`src/rtl/game_pkg.sv`:
```
// Map geometry shared by the game-calc blocks, plus the tag that rides alongside each collision RAM read.
package game_pkg;

  localparam int MAP_W   = 960;
  localparam int MAP_H   = 500;
  localparam int MAP_AW  = 20;
  localparam int COORD_W = 10;
  localparam int IDX_W   = 3;

  typedef struct packed {
    logic             valid;
    logic             oob;
    logic [IDX_W-1:0] idx;
  } tag_t;

endpackage

```
`src/rtl/collision_lookup_arbiter_if.sv`:
```
// Requester-side lookup bus and collision RAM port of the lookup arbiter.
interface collision_lookup_arbiter_if
  import game_pkg::*;
#(
  parameter int NREQ = 4
);

  logic [NREQ-1:0]         req;
  logic [NREQ*COORD_W-1:0] x_flat;
  logic [NREQ*COORD_W-1:0] y_flat;
  logic [NREQ-1:0]         ack;
  logic [NREQ-1:0]         blk;
  logic                    ram_en;
  logic [MAP_AW-1:0]       ram_addr;
  logic                    ram_dout;

  modport master (
    output req, x_flat, y_flat, ram_dout,
    input  ack, blk, ram_en, ram_addr
  );

  modport slave (
    input  req, x_flat, y_flat, ram_dout,
    output ack, blk, ram_en, ram_addr
  );

endinterface

```
`src/rtl/rr_arbiter.sv`:
```
// Combinational round-robin pick: first eligible index at or above ptr_i, wrapping.
module rr_arbiter #(
  parameter  int NREQ = 4,
  localparam int PW   = (NREQ > 1) ? $clog2(NREQ) : 1
) (
  input  logic [NREQ-1:0] elig_i,
  input  logic [PW-1:0]   ptr_i,
  output logic [NREQ-1:0] gnt_o,
  output logic [PW-1:0]   ptr_nxt_o
);

  logic [PW-1:0] idx;

  // Scan from the farthest offset down so the closest eligible index wins.
  always_comb begin
    gnt_o     = '0;
    ptr_nxt_o = ptr_i;
    idx       = '0;
    for (int off = NREQ - 1; off >= 0; off--) begin
      idx = PW'((int'(ptr_i) + off) % NREQ);
      if (elig_i[idx]) begin
        gnt_o      = '0;
        gnt_o[idx] = 1'b1;
        ptr_nxt_o  = PW'((int'(idx) + 1) % NREQ);
      end
    end
  end

endmodule

```
`src/rtl/collision_lookup_arbiter.sv`:
```
// Round-robin sharing of the collision-map RAM; ack/blk return RD_LAT+1 cycles after grant.
// COLL_OOB_CHECK_EN: off-map lookups skip the RAM read and report blk=1.
module collision_lookup_arbiter #(
  parameter int NREQ   = 4,
  parameter int MAP_W  = game_pkg::MAP_W,
  parameter int MAP_H  = game_pkg::MAP_H,
  parameter int RD_LAT = 1
) (
  input logic                        sys_clk,
  input logic                        RST,
  collision_lookup_arbiter_if.slave  bus
);

  import game_pkg::*;

  localparam int PW = (NREQ > 1) ? $clog2(NREQ) : 1;

  logic [NREQ-1:0]    elig, gnt;
  logic [NREQ-1:0]    inflight_q, inflight_d;
  logic [NREQ-1:0]    ack_q, ack_d, blk_q, blk_d;
  logic [PW-1:0]      ptr_q, ptr_d, exit_idx;
  logic               ram_en_q, ram_en_d;
  logic [MAP_AW-1:0]  addr_q, addr_d;
  logic [COORD_W-1:0] gx, gy;
  logic               g_any, g_oob;
  tag_t               tag_in, tag_out;
  tag_t               tag_q [RD_LAT+1];

  assign elig = bus.req & ~inflight_q;

  rr_arbiter #(.NREQ(NREQ)) u_arb (
    .elig_i    (elig),
    .ptr_i     (ptr_q),
    .gnt_o     (gnt),
    .ptr_nxt_o (ptr_d)
  );

  always_comb begin
    gx     = '0;
    gy     = '0;
    tag_in = '0;
    for (int i = 0; i < NREQ; i++) begin
      if (gnt[i]) begin
        gx         = bus.x_flat[i*COORD_W +: COORD_W];
        gy         = bus.y_flat[i*COORD_W +: COORD_W];
        tag_in.idx = IDX_W'(i);
      end
    end
    g_any = |gnt;
`ifdef COLL_OOB_CHECK_EN
    g_oob = g_any && ((int'(gx) >= MAP_W) || (int'(gy) >= MAP_H));
`else
    g_oob = 1'b0;
`endif
    tag_in.valid = g_any;
    tag_in.oob   = g_oob;
    addr_d   = g_any ? (MAP_AW'(gx) + MAP_AW'(gy) * MAP_AW'(MAP_W)) : addr_q;
    ram_en_d = g_any & ~g_oob;
  end

  // The exiting tag is the read whose data is on ram_dout this cycle.
  assign tag_out  = tag_q[RD_LAT];
  assign exit_idx = PW'(tag_out.idx);

  always_comb begin
    ack_d      = '0;
    blk_d      = blk_q;
    inflight_d = inflight_q | gnt;
    if (tag_out.valid) begin
      ack_d[exit_idx]      = 1'b1;
      blk_d[exit_idx]      = tag_out.oob ? 1'b1 : bus.ram_dout;
      inflight_d[exit_idx] = 1'b0;
    end
  end

  always_ff @(posedge sys_clk) begin
    if (RST) begin
      ptr_q      <= '0;
      inflight_q <= '0;
      ack_q      <= '0;
      blk_q      <= '0;
      ram_en_q   <= 1'b0;
      addr_q     <= '0;
      for (int s = 0; s <= RD_LAT; s++) tag_q[s] <= '0;
    end else begin
      ptr_q      <= ptr_d;
      inflight_q <= inflight_d;
      ack_q      <= ack_d;
      blk_q      <= blk_d;
      ram_en_q   <= ram_en_d;
      addr_q     <= addr_d;
      tag_q[0]   <= tag_in;
      for (int s = 1; s <= RD_LAT; s++) tag_q[s] <= tag_q[s-1];
    end
  end

  assign bus.ack      = ack_q;
  assign bus.blk      = blk_q;
  assign bus.ram_en   = ram_en_q;
  assign bus.ram_addr = addr_q;

endmodule

```
`src/flat_wrapper.sv`:
```
// flat-port wrapper written by rule: the top's interface ports become plain ports
module collision_lookup_arbiter_flat import game_pkg::*;
#(
  parameter int NREQ   = 4,
  parameter int MAP_W  = game_pkg::MAP_W,
  parameter int MAP_H  = game_pkg::MAP_H,
  parameter int RD_LAT = 1
)
  (sys_clk, RST, bus_req, bus_x_flat, bus_y_flat, bus_ram_dout, bus_ack, bus_blk, bus_ram_en, bus_ram_addr);
  collision_lookup_arbiter_if #(.NREQ(NREQ)) bus_i ();
  input logic sys_clk;
  input logic RST;
  input wire logic [$bits(bus_i.req)-1:0] bus_req;
  input wire logic [$bits(bus_i.x_flat)-1:0] bus_x_flat;
  input wire logic [$bits(bus_i.y_flat)-1:0] bus_y_flat;
  input wire logic [$bits(bus_i.ram_dout)-1:0] bus_ram_dout;
  output wire logic [$bits(bus_i.ack)-1:0] bus_ack;
  output wire logic [$bits(bus_i.blk)-1:0] bus_blk;
  output wire logic [$bits(bus_i.ram_en)-1:0] bus_ram_en;
  output wire logic [$bits(bus_i.ram_addr)-1:0] bus_ram_addr;
  assign bus_i.req = bus_req;
  assign bus_i.x_flat = bus_x_flat;
  assign bus_i.y_flat = bus_y_flat;
  assign bus_i.ram_dout = bus_ram_dout;
  assign bus_ack = bus_i.ack;
  assign bus_blk = bus_i.blk;
  assign bus_ram_en = bus_i.ram_en;
  assign bus_ram_addr = bus_i.ram_addr;
  collision_lookup_arbiter #(.NREQ(NREQ), .MAP_W(MAP_W), .MAP_H(MAP_H), .RD_LAT(RD_LAT)) u_core (.sys_clk(sys_clk), .RST(RST), .bus(bus_i));
endmodule
```
`config.mk`:
```
export PLATFORM = ihp-sg13g2
export DESIGN_NAME = collision_lookup_arbiter_flat
export DESIGN_NICKNAME = d
export VERILOG_FILES = /design/src/rtl/game_pkg.sv /design/src/rtl/collision_lookup_arbiter_if.sv /design/src/rtl/rr_arbiter.sv /design/src/rtl/collision_lookup_arbiter.sv /design/src/flat_wrapper.sv
export SDC_FILE = /design/constraint.sdc
export NUM_CORES = 1
export LEC_CHECK = 0
export BUFFER_PORTS_ARGS = -buffer_cell sg13g2_buf_2
export CAP_MARGIN = 10
export CELL_PAD_IN_SITES_DETAIL_PLACEMENT = 1
export CELL_PAD_IN_SITES_GLOBAL_PLACEMENT = 2
export CORE_ASPECT_RATIO = 2
export CORE_MARGIN = 22
export CORE_UTILIZATION = 35
export DETAILED_ROUTE_END_ITERATION = 8
export GPL_ROUTABILITY_DRIVEN = 0
export GPL_TIMING_DRIVEN = 0
export HOLD_SLACK_MARGIN = 0.02
export PLACE_DENSITY = 0.92
export SLEW_MARGIN = 5
export SYNTH_ARGS = -nofsm -noshare
export SYNTH_HDL_FRONTEND = slang
export SYNTH_HIERARCHICAL = 1
export SYNTH_SLANG_ARGS = --single-unit
```
`constraint.sdc`:
```
create_clock -name sys_clk -period 4 [get_ports sys_clk]
set_clock_uncertainty 0.15 [all_clocks]
set_input_delay 0.4 -clock sys_clk [delete_from_list [all_inputs] [get_ports sys_clk]]
set_output_delay 0.4 -clock sys_clk [all_outputs]
set_load 0.05 [all_outputs]
```
==> results.md <==
- Core area: 24,900 sq um
- First-pass GRT wire length: 48,100 um
- Vias per cell: 6.88
- Root Driver: buf_8
- Worst-margin pin slew: 0.600 ns
- CP required: 3.90 ns
- I/O pins: 116
- CP endpoint kind: flop
- CP Max Fanout: 8
- Leakage: 819 nW
- # rows: 59
- DRC violations left: 0
- Port bufs: 115
- Die area: 41,900 sq um
- Tmin final: 3.81 ns
- # diodes: 0
- R2r worst-path depth: 25
- Synth Register Bits: 40
- Worst Setup Start Kind: primary input
- Vias in the first global route: 6,192
- Crit path top cell by count: buf_2
- Max cap viols: 0
- Max H-tree Level: 3
- Drt wl/cell: 35.4 um
- Fmax: 263 MHz
- Reg2reg start: u_core/ptr_q[1]$_SDFF_PP0_
- Hold_buf cts: 0
- Register Area: 1960 sq um
- GRT overflow: 0
- Tapcells: 0
- Clock slew at reported path FFs: 0.03 ns
- Max Slew Vio Count: 0
- CP Launch Point: bus_req[0]
- Seq/Total Area, Yosys: 0.222
- Final #Nets: 1,036
- Endpoints failing setup: 0
- Avg Synthesized Cell Area: 12.5 sq um
- Post-layout util: 0.441
- Initial antenna violation count: 0
- Reg-to-Reg End: u_core/bus.ram_addr[17]$_SDFFE_PP0P_
- Syn Std Cell Area: 8820 sq um
- Synth-to-layout area growth: 24.7%
- Yosys warnings: 5
- HP Class: reg2reg
- Worst setup path category: in2reg
- Period utilisation layout: 0.951
- Hold slack final: 0.117 ns
- Max-fanout violation count: 0
- Slowest stage delay, CP: 0.22 ns
- Total CTS buffers: 9
- ANT nets after route: 0
- Worst path depth: 26
- Slew headroom: 0.761
- WP buf/inv: 11
- Synth Instances: 708
- Status: complete, no violations
- Insertion delay to the later sink of the worst-skew pair: 0.17 ns
- Endpoints failing hold: 0
- Area of the multi-input gates: 6000 sq um
- Final HPWL DP: 28,600 um
- VDD IR-drop max: 0.00303 V
- Via count: 6,518
- Initial DRC Count: 625
- Slowest CP cell: o21ai_1
- Chip Height: 268 um
- R2R setup slack: 0.25 ns
- CTS Sinks: 40
- Critical path endpoint: u_core/bus.ram_addr[17]$_SDFFE_PP0P_
- Die width: 156 um
- Pwr Density: 275 nW/um^2
- Top_reg_cell synth: dfrbpq_1
- Longest Clk Path Bufs: 2
- 1st-pass router iterations: 5
- Share of cells above drive strength 1: 0.233
- CTS tree: done
- Fill cells: 1,985
- Wirelength, routed: 33,500 um
- GRT Util Overall: 0.106
- Crit path DAT: 3.71 ns
- Initial Utilization: 0.353
- Netlist cell types: 39
- Largest net degree at the start of global routing: 9
- CP top delay family: buffers and inverters
[cell usage in the layout, fill, tap and decap left out, types with 4 or more instances in the layout]
master    count
buf_8        13
a22oi_1      44
a21o_1       30
nand4_1       7
nand3b_1     17
and3_1       12
o21ai_1      48
nand3_1      21
nor2_1       58
inv_1        11
xnor2_1      18
mux2_1       10
buf_4        13
nand2b_1      8
buf_1        82
nor2b_1      26
dfrbpq_1     40
and2_1       25
tiehi        40
a221oi_1     52
nand2_1      53
nor2b_2       4
or2_1         5
nor3_1       26
or3_1         4
buf_2       171
nor4_1       11
a21oi_1      68
and4_1        5
[cells in the mapped netlist (5+ instances only)]
cell	n	area, sq um
a21oi_1	70	635
nor2_1	60	435
nand2_1	55	399
a221oi_1	52	755
o21ai_1	48	435
a22oi_1	44	477
dfrbpq_1	40	1960
buf_2	33	299
a21o_1	31	394
buf_1	30	218
nor2b_1	30	272
nor3_1	26	236
and2_1	25	227
nand3_1	21	191
xnor2_1	18	261
nand3b_1	17	216
and3_1	12	152
buf_4	12	174
inv_1	11	59.9
nor4_1	11	120
mux2_1	10	181
nand2b_1	8	72.6
nand4_1	7	76.2
and4_1	5	72.6
or2_1	5	45.4
[worst register-to-register path, stage delays in order (launching register included)]
cell	delay, ns
dfrbpq_1	0.19
buf_1	0.14
nor2_1	0.15
a221oi_1	0.13
nor2_2	0.11
buf_16	0.10
buf_2	0.12
buf_4	0.13
buf_2	0.13
a21oi_1	0.12
a21o_1	0.14
buf_2	0.11
nand2_1	0.05
buf_4	0.09
buf_2	0.13
buf_2	0.14
buf_2	0.17
a22oi_1	0.11
and2_1	0.11
or3_1	0.15
a21o_1	0.18
o21ai_1	0.15
nand3_1	0.19
a221oi_1	0.22
a221oi_1	0.13
nor3_2	0.08
[logic make-up after synthesis]
group	count (synthesis)	share of synthesized area
muxes	10	0.0206
other	1	0.000823
buffers and inverters	91	0.101
AOI/OAI and AO/OA	246	0.308
DFF	40	0.222
and+or+nand+nor	300	0.315
xor gates and xnor gates	20	0.0329
[per-layer routing]
metal / track usage / vias up / routed length (um)
Metal5: 0 / - / 23
Metal4: 0.0252 / 14 / 4360
Metal3: 0.124 / 411 / 11700
Metal1: - / 3079 / -
Metal2: 0.296 / 3014 / 17400
[through the flow]
step | instance area [sq um] | instances | setup WS [ns] | power, mW | setup TNS [ns]
6_report | 11000 | 947 | 0.195 | 3.03 | 0
5_1_grt | 11000 | 947 | -0.0181 | 3.21 | -0.0181
4_1_cts | 10900 | 938 | 0.0345 | 2.97 | 0
3_5_place_dp | 10500 | 918 | -0.530 | 2.63 | -2.71
3_3_place_gp | 10100 | 862 | 0.122 | 2.53 | 0
2_1_floorplan | 9100 | 747 | 0.898 | 2.01 | 0
[layout make-up]
type / instances / share of cell area
buffer: 80 / 0.0756
clock buffer: 9 / 0.0193
inverter: 11 / 0.00544
multi-input combinational: 576 / 0.546
sequential: 40 / 0.178
tie: 40 / 0.0264
timing repair buffer: 191 / 0.149
[repair_timing]
action / 4_1_cts / 5_1_grt
setup buffers: 11 / 9
resized for setup: 11 / 18
endpoints found under the hold margin: 0 / 0
pin swaps: 5 / 7
setup endpoints to repair: 7 / 7
[worst min path at each step]
| stage | startpoint | endpoint | slack (ns) | cells past startpoint |
|---|---|---|---|---|
| floorplan | u_core/tag_q[0][0]$_SDFF_PP0_ | u_core/tag_q[0][5]$_SDFF_PP0_ | 0.1 | 1 |
| global placement | u_core/tag_q[0][0]$_SDFF_PP0_ | u_core/tag_q[0][5]$_SDFF_PP0_ | 0.10 | 1 |
| detailed placement | u_core/tag_q[0][1]$_SDFF_PP0_ | u_core/tag_q[0][6]$_SDFF_PP0_ | 0.10 | 1 |
| CTS | u_core/tag_q[0][1]$_SDFF_PP0_ | u_core/tag_q[0][6]$_SDFF_PP0_ | 0.12 | 1 |
| global route | u_core/tag_q[0][0]$_SDFF_PP0_ | u_core/tag_q[0][5]$_SDFF_PP0_ | 0.12 | 1 |
| finish | u_core/tag_q[0][0]$_SDFF_PP0_ | u_core/tag_q[0][5]$_SDFF_PP0_ | 0.12 | 1 |
[state kept, by name, indices dropped and copies added (netlist names)]
signal,count
u_core/inflight_q,4
u_core/bus.ack,4
u_core/tag_q,6
u_core/ptr_q,2
u_core/bus.blk,4
u_core/bus.ram_addr,20
[where the power goes]
| part | total [mW] | switching, mW | internal [mW] |
|---|---|---|---|
| Combinational | 2.06 | 1.28 | 0.775 |
| Clock | 0.278 | 0.112 | 0.165 |
| Sequential | 0.692 | 0.0262 | 0.665 |
| Total | 3.03 | 1.42 | 1.61 |
(Power assumes the default switching activity.)
